--- src/rtl/mario_pkg.sv ---
// Shared tile codes, screen geometry and state type for Mario's movers.
package mario_pkg;

    // Tile codes stored in the background map
    localparam logic [7:0] BDR = 8'd0;
    localparam logic [7:0] SKY = 8'd1;
    localparam logic [7:0] BLK = 8'd2;
    localparam logic [7:0] GND = 8'd3;
    localparam logic [7:0] TKN = 8'd4;
    localparam logic [7:0] CK1 = 8'd5;
    localparam logic [7:0] CK2 = 8'd6;

    // Geometry in pixels
    localparam int CHARACTER_WIDTH = 42;
    localparam int SCREEN_WIDTH    = 640;
    localparam int BLOCK_WIDTH     = 40;
    localparam int START_X         = 80;
    localparam int X_MAX           = SCREEN_WIDTH - CHARACTER_WIDTH;
    localparam int MAP_ROWS        = 12;
    localparam int MAP_COLS        = 17;

    // Speed ramp: ticks per pixel for each stage, and pixels per stage
    localparam logic [2:0] SLOW_PERIOD  = 3'd4;
    localparam logic [2:0] MID_PERIOD   = 3'd2;
    localparam logic [2:0] FAST_PERIOD  = 3'd1;
    localparam logic [6:0] RAMP_PIXELS  = 7'd32;
    localparam logic [6:0] RUN_PIX_MAX  = 7'd64;

    typedef logic [11:0][16:0][7:0] tile_map_t;

    typedef enum logic [1:0] {
        RESET,
        STATIONARY,
        MOVING_LEFT,
        MOVING_RIGHT
    } h_state_t;

    // A probe that falls outside the map reads as border so Mario cannot leave it
    function automatic logic [7:0] tile_at(tile_map_t map, int row, int col);
        logic [7:0] code;
        code = BDR;
        if (row >= 0 && row < MAP_ROWS && col >= 0 && col < MAP_COLS)
            code = map[row[3:0]][col[4:0]];
        return code;
    endfunction

    function automatic logic is_blocking(logic [7:0] code);
        logic blocks;
        case (code)
            BDR, BLK, GND, CK1, CK2: blocks = 1'b1;
            SKY, TKN:                blocks = 1'b0;
            default:                 blocks = 1'b0;
        endcase
        return blocks;
    endfunction

    function automatic int clamp_x(int x);
        int result;
        result = x;
        if (x < 0)
            result = 0;
        else if (x > X_MAX)
            result = X_MAX;
        return result;
    endfunction

endpackage

--- src/rtl/mario_left_right_mover_if.sv ---
// Button, map and position signals between the game logic and the horizontal mover.
interface mario_left_right_mover_if;
    import mario_pkg::*;

    logic      move_left;
    logic      move_right;
    tile_map_t background;
    int        mario_y;
    int        mario_x;
    logic      facing_left;

    modport master (
        output move_left,
        output move_right,
        output background,
        output mario_y,
        input  mario_x,
        input  facing_left
    );

    modport slave (
        input  move_left,
        input  move_right,
        input  background,
        input  mario_y,
        output mario_x,
        output facing_left
    );

endinterface

--- src/rtl/mario_tile_probe.sv ---
// Combinational wall detection: looks at the tiles just left and right of Mario's box.
module mario_tile_probe
    import mario_pkg::*;
(
    input  tile_map_t background,
    input  int        mario_x,
    input  int        mario_y,
    output logic      left_blocked,
    output logic      right_blocked
);

    int top_row;
    int bot_row;
    int lcol;
    int rcol;

    // Probe the top and bottom rows of the sprite one column beyond each side
    always_comb begin
        top_row = (mario_y + 1) / BLOCK_WIDTH;
        bot_row = (mario_y - 1 + CHARACTER_WIDTH) / BLOCK_WIDTH;
        lcol    = (mario_x - 1) / BLOCK_WIDTH;
        rcol    = (mario_x + CHARACTER_WIDTH) / BLOCK_WIDTH;

        left_blocked  = is_blocking(tile_at(background, top_row, lcol)) ||
                        is_blocking(tile_at(background, bot_row, lcol)) ||
                        (mario_x <= 0);
        right_blocked = is_blocking(tile_at(background, top_row, rcol)) ||
                        is_blocking(tile_at(background, bot_row, rcol)) ||
                        (mario_x >= X_MAX);
    end

endmodule

--- src/rtl/mario_left_right_mover.sv ---
// Horizontal motion FSM for Mario with a three-stage speed ramp and tile collision.
module mario_left_right_mover
    import mario_pkg::*;
(
    input logic                     movement_clock,
    input logic                     reset,
    mario_left_right_mover_if.slave bus
);

    h_state_t   state;
    int         x_q;
    logic       facing_q;
    logic [2:0] tick_cnt;
    logic [6:0] run_pix;

    logic       left_blocked;
    logic       right_blocked;
    logic       req_left;
    logic       req_right;
    logic [2:0] period;
    logic       dir_blocked;
    logic       step_now;
    logic       stay_moving;
    int         next_x;

    mario_tile_probe u_probe (
        .background    (bus.background),
        .mario_x       (x_q),
        .mario_y       (bus.mario_y),
        .left_blocked  (left_blocked),
        .right_blocked (right_blocked)
    );

    // Decode the button request, the current ramp stage and whether this tick moves a pixel
    always_comb begin
        req_left  = bus.move_left & ~bus.move_right;
        req_right = bus.move_right & ~bus.move_left;

        if (run_pix < RAMP_PIXELS)
            period = SLOW_PERIOD;
        else if (run_pix < RUN_PIX_MAX)
            period = MID_PERIOD;
        else
            period = FAST_PERIOD;

        dir_blocked = (state == MOVING_LEFT) ? left_blocked : right_blocked;
        step_now    = ((state == MOVING_LEFT) || (state == MOVING_RIGHT)) &&
                      !dir_blocked && (tick_cnt == period - 3'd1);
        stay_moving = (state == MOVING_LEFT) ? (req_left && !left_blocked)
                                             : (req_right && !right_blocked);
        next_x      = (state == MOVING_LEFT) ? clamp_x(x_q - 1) : clamp_x(x_q + 1);
    end

    // State, position, orientation and ramp counters all advance together on the movement tick
    always_ff @(posedge movement_clock or posedge reset) begin
        if (reset) begin
            state    <= RESET;
            x_q      <= START_X;
            facing_q <= 1'b0;
            tick_cnt <= '0;
            run_pix  <= '0;
        end else begin
            case (state)
                RESET: begin
                    state    <= STATIONARY;
                    tick_cnt <= '0;
                    run_pix  <= '0;
                end
                STATIONARY: begin
                    tick_cnt <= '0;
                    run_pix  <= '0;
                    if (req_left && !left_blocked) begin
                        state    <= MOVING_LEFT;
                        facing_q <= 1'b1;
                    end else if (req_right && !right_blocked) begin
                        state    <= MOVING_RIGHT;
                        facing_q <= 1'b0;
                    end
                end
                MOVING_LEFT, MOVING_RIGHT: begin
                    if (step_now)
                        x_q <= next_x;
                    if (stay_moving) begin
                        if (step_now) begin
                            tick_cnt <= '0;
                            if (run_pix != RUN_PIX_MAX)
                                run_pix <= run_pix + 7'd1;
                        end else begin
                            tick_cnt <= tick_cnt + 3'd1;
                        end
                    end else begin
                        state    <= STATIONARY;
                        tick_cnt <= '0;
                        run_pix  <= '0;
                    end
                end
                default: begin
                    state    <= STATIONARY;
                    tick_cnt <= '0;
                    run_pix  <= '0;
                end
            endcase
        end
    end

    assign bus.mario_x     = x_q;
    assign bus.facing_left = facing_q;

endmodule

--- src/flat_wrapper.sv ---
// flat-port wrapper written by rule: the top's interface ports become plain ports
module mario_left_right_mover_flat import mario_pkg::*;
  (movement_clock, reset, bus_move_left, bus_move_right, bus_background, bus_mario_y, bus_mario_x, bus_facing_left);
  mario_left_right_mover_if bus_i ();
  input logic movement_clock;
  input logic reset;
  input wire logic [$bits(bus_i.move_left)-1:0] bus_move_left;
  input wire logic [$bits(bus_i.move_right)-1:0] bus_move_right;
  input wire logic [$bits(bus_i.background)-1:0] bus_background;
  input wire logic [$bits(bus_i.mario_y)-1:0] bus_mario_y;
  output wire logic [$bits(bus_i.mario_x)-1:0] bus_mario_x;
  output wire logic [$bits(bus_i.facing_left)-1:0] bus_facing_left;
  assign bus_i.move_left = bus_move_left;
  assign bus_i.move_right = bus_move_right;
  assign bus_i.background = bus_background;
  assign bus_i.mario_y = bus_mario_y;
  assign bus_mario_x = bus_i.mario_x;
  assign bus_facing_left = bus_i.facing_left;
  mario_left_right_mover u_core (.movement_clock(movement_clock), .reset(reset), .bus(bus_i));
endmodule
--- config.mk ---
export PLATFORM = asap7
export DESIGN_NAME = mario_left_right_mover_flat
export DESIGN_NICKNAME = d
export VERILOG_FILES = /design/src/rtl/mario_pkg.sv /design/src/rtl/mario_left_right_mover_if.sv /design/src/rtl/mario_tile_probe.sv /design/src/rtl/mario_left_right_mover.sv /design/src/flat_wrapper.sv
export SDC_FILE = /design/constraint.sdc
export NUM_CORES = 2
export LEC_CHECK = 0
export BUFFER_PORTS_ARGS = -buffer_cell BUFx3_ASAP7_75t_R
export CAP_MARGIN = 0
export CELL_PAD_IN_SITES_DETAIL_PLACEMENT = 1
export CELL_PAD_IN_SITES_GLOBAL_PLACEMENT = 1
export CORE_AREA = 0.5 0.5 57.9 58.1
export CORNER = BC
export CTS_CLUSTER_SIZE = 20
export DETAILED_ROUTE_END_ITERATION = 8
export DIE_AREA = 0 0 58.4 58.6
export HOLD_SLACK_MARGIN = 12.0
export PLACE_DENSITY = 0.62
export SLEW_MARGIN = 40
export SYNTH_ARGS = -nofsm -noshare
export SYNTH_HDL_FRONTEND = slang
export SYNTH_SLANG_ARGS = --single-unit
--- constraint.sdc ---
# times in ps, capacitances in fF
create_clock -name movement_clock -period 3540 [get_ports movement_clock]
set_input_delay 708 -clock movement_clock [delete_from_list [all_inputs] [get_ports movement_clock]]
set_output_delay 708 -clock movement_clock [all_outputs]
set_load 2 [all_outputs]
==> out/qor.tcl <==
set qor(achievable-frequency_mhz) 364
set qor(worst-path-max-fanout) 77
set qor(critical-path-max-stage-delay_ps) 81
set qor(synth_top_cells_by_area) {OA211x2_ASAP7_75t_R, AND2x2_ASAP7_75t_R, AO21x1_ASAP7_75t_R}
set qor(placement_rows) 213
set qor(buffers_on_ports) 1678
set qor(timing.critical_path.slowest_stage_cell) {XNOR2x1_ASAP7_75t_R}
set qor(ys_ff_latch) 23
set qor(finalWorstPathRequiredPeriod_ps) 2746
set qor(syn-cell-area_um2) 753
set qor(drt-initial-drc-count) 3106
set qor(finalSetupViolations) 0
set qor(timing.critical_path.mode_cell) {OA211x2_ASAP7_75t_R}
set qor(rsz0062_at_grt) {no}
set qor(final-max-slew-violation-count) 0
set qor(vias) 94232
set qor(floorplan.initialDensity) 0.228
set qor(grt.m2_usage) 0.375
set qor(routed_wire_length_per_instance_um) 6.65
set qor(fp.dieW_um) 58.4
set qor(ctsLongestPathBuffers) 2
set qor(core_area_mm2) 0.00330
set qor(gr-total-overflow) 0
set qor(dp_hpwl_um) 47100
set qor(synth.yosys.seq_area_share) 0.0116
set qor(groute.layer.m4.usage) 0.154
set qor(outcome) {finished clean}
set qor(insertedDiodeCount) 0
set qor(critPathRequiredTime_ps) 3557
set qor(endpoint_kind) {register}
set qor(grt_start_max_net_pins) 130
set qor(period_share) 0.776
set qor(setup_tns_ps) 0
set qor(worstHoldPathType) {register to register}
set qor(worst-setup-path-type) {input pin to register}
set qor(netlist_top_cells_count) {AND2x2_ASAP7_75t_R, OA211x2_ASAP7_75t_R, AO21x1_ASAP7_75t_R, BUFx2_ASAP7_75t_R, AND3x1_ASAP7_75t_R}
set qor(resized_cells_post_cts) 0
set qor(ys.warnings.count) 1
set qor(route.antenna.remaining_nets) 0
set qor(track_usage) 0.193
set qor(clkTransAtPathRegs_ps) 10
set qor(routed_via_density) 10.7
set qor(timing.final.hold_violations) 0
set qor(yosysUniqueCellTypes) 61
set qor(timing.critical_path.arrival_ps) 2763
set qor(max_cap_violations) 0
set qor(timing.critical_path.from_type) {input pin}
set qor(first_pass_grt_wire_length_um) 72700
set qor(syn_avg_cell_area_um2) 0.107
set qor(tightest_slew_ps) 241
set qor(drc) 0
set qor(synth-async-reset-ratio) 1.00
set qor(cts_tree) {built}
set qor(layout-area-overhead-vs-synth_pct) 17.9
set qor(clock_skew_ps) 2.11
set qor(postSynth.topFlopCell) {DFFASRHQNx1_ASAP7_75t_R}
set qor(die_y_um) 58.6
set qor(worst_slew_margin_rel) 0.247
set qor(synth.most_common_cell) {AND2x2_ASAP7_75t_R}
set qor(fin_nets) 9826
set qor(boundaryPins) 1701
set qor(synth_top_area_cell) {OA211x2_ASAP7_75t_R}
set qor(cts.repair_timing.setup_buffer_count) 0
set qor(cts_max_level) 1
set qor(synth_top_cell_area_share) 0.114
set qor(root_buffer) {BUFx16f_ASAP7_75t_R}
set qor(global_route.peak_usage_layer) {M2}
set qor(tritoncts.num_buffers) 3
set qor(grt_pass1_vias) 78389
set qor(design.die.area_mm2) 0.00342
set qor(synthCells) 7053
set qor(wire_length_after_detailed_routing_um) 58500
set qor(cts_sinks) 23
set qor(drt_first_pass_iters) 5
set qor(cts_hold_buf) 0
set qor(globalRoutem3Util) 0.337
set qor(place.gp.congestion) 0.714
set qor(share_of_layout_cells_above_drive_strength_1) 0.534
set qor(clkLatencyLatePin_ps) 31
-- cells in the final DEF (no fill, tap or decap), types with 218 or more instances in the layout --
cell type,count
OA21x2_ASAP7_75t_R,286
AO221x1_ASAP7_75t_R,321
OA211x2_ASAP7_75t_R,737
AND2x2_ASAP7_75t_R,777
OR4x1_ASAP7_75t_R,218
AO21x1_ASAP7_75t_R,690
NAND2x1_ASAP7_75t_R,384
OR3x1_ASAP7_75t_R,407
BUFx3_ASAP7_75t_R,1750
AND3x1_ASAP7_75t_R,420
-- per-stage QoR --
stage	setup slack (ps)	cells	utilization	hold slack [ps]	cell area, um^2
4_1_cts	842	8749	0.264	55.8	872
3_5_place_dp	818	8745	0.264	55.4	871
2_1_floorplan	1321	7096	-	50.9	755
6_report	794	8798	0.269	55.4	888
5_1_grt	762	8798	0.269	57.0	888
3_3_place_gp	843	8729	0.263	53.9	867
-- cells by family after synthesis --
group	share of synthesized area
AND/OR/NAND/NOR	0.356
other	0.000116
XOR/XNOR	0.0375
buffers and inverters	0.0975
adder cells (fa/ha/maj)	0.00209
AO/OA/AOI/OAI	0.495
flip-flops	0.0116
-- registers in the layout (all words and copies together), names as in the netlist --
| signal | cells |
|---|---|
| u_core.bus.mario_x | 10 |
| u_core.run_pix | 7 |
| u_core.tick_cnt | 3 |
| u_core.state | 2 |
| u_core.bus.facing_left | 1 |
-- final cells by class --
cell class,instances,area (um^2)
clock buffers,3,0.962
clock inverters,1,0.0875
well taps,641,18.7
multi-input cells,6028,671
fillers,18435,2410
repair buffers,1842,177
tie cells,45,1.97
flip-flops and latches,23,8.72
inverters,215,9.40
-- critical path: cells and delay by family --
family                 cells  cell delay [ps]
AO/OA/AOI/OAI             28              856
XOR/XNOR                   5              202
buffers and inverters      4              164
AND/OR/NAND/NOR           19              670
-- final timing paths --
path / from / to / slack, ps / cells after the start
setup / recovery: bus_mario_y[4] / u_core.run_pix[3] / 794 / 56
hold / removal: u_core.tick_cnt[0] / u_core.tick_cnt[0] / 55 / 1
setup reg to reg: u_core.bus.mario_x[1] / u_core.bus.mario_x[2] / 2611 / 27
hold reg to reg: u_core.tick_cnt[0] / u_core.tick_cnt[0] / 55 / 1
max in group asynchronous: reset / u_core.bus.mario_x[4] / 2765 / 2
min in group asynchronous: reset / u_core.bus.mario_x[9] / 718 / 2
-- routing by layer --
metal / up-vias / wire length (um) / part of all wire
M5: 98 / 4650 / 0.079
M2: 51514 / 18100 / 0.31
M3: 10967 / 23700 / 0.41
M6: 26 / 438 / 0.0075
M4: 1883 / 11600 / 0.20
M1: 29744 / - / -
M7: - / 3 / 0.000051
Power is not shown: default switching activity piles up to over one toggle a cycle in this logic, so the estimate is an artifact.
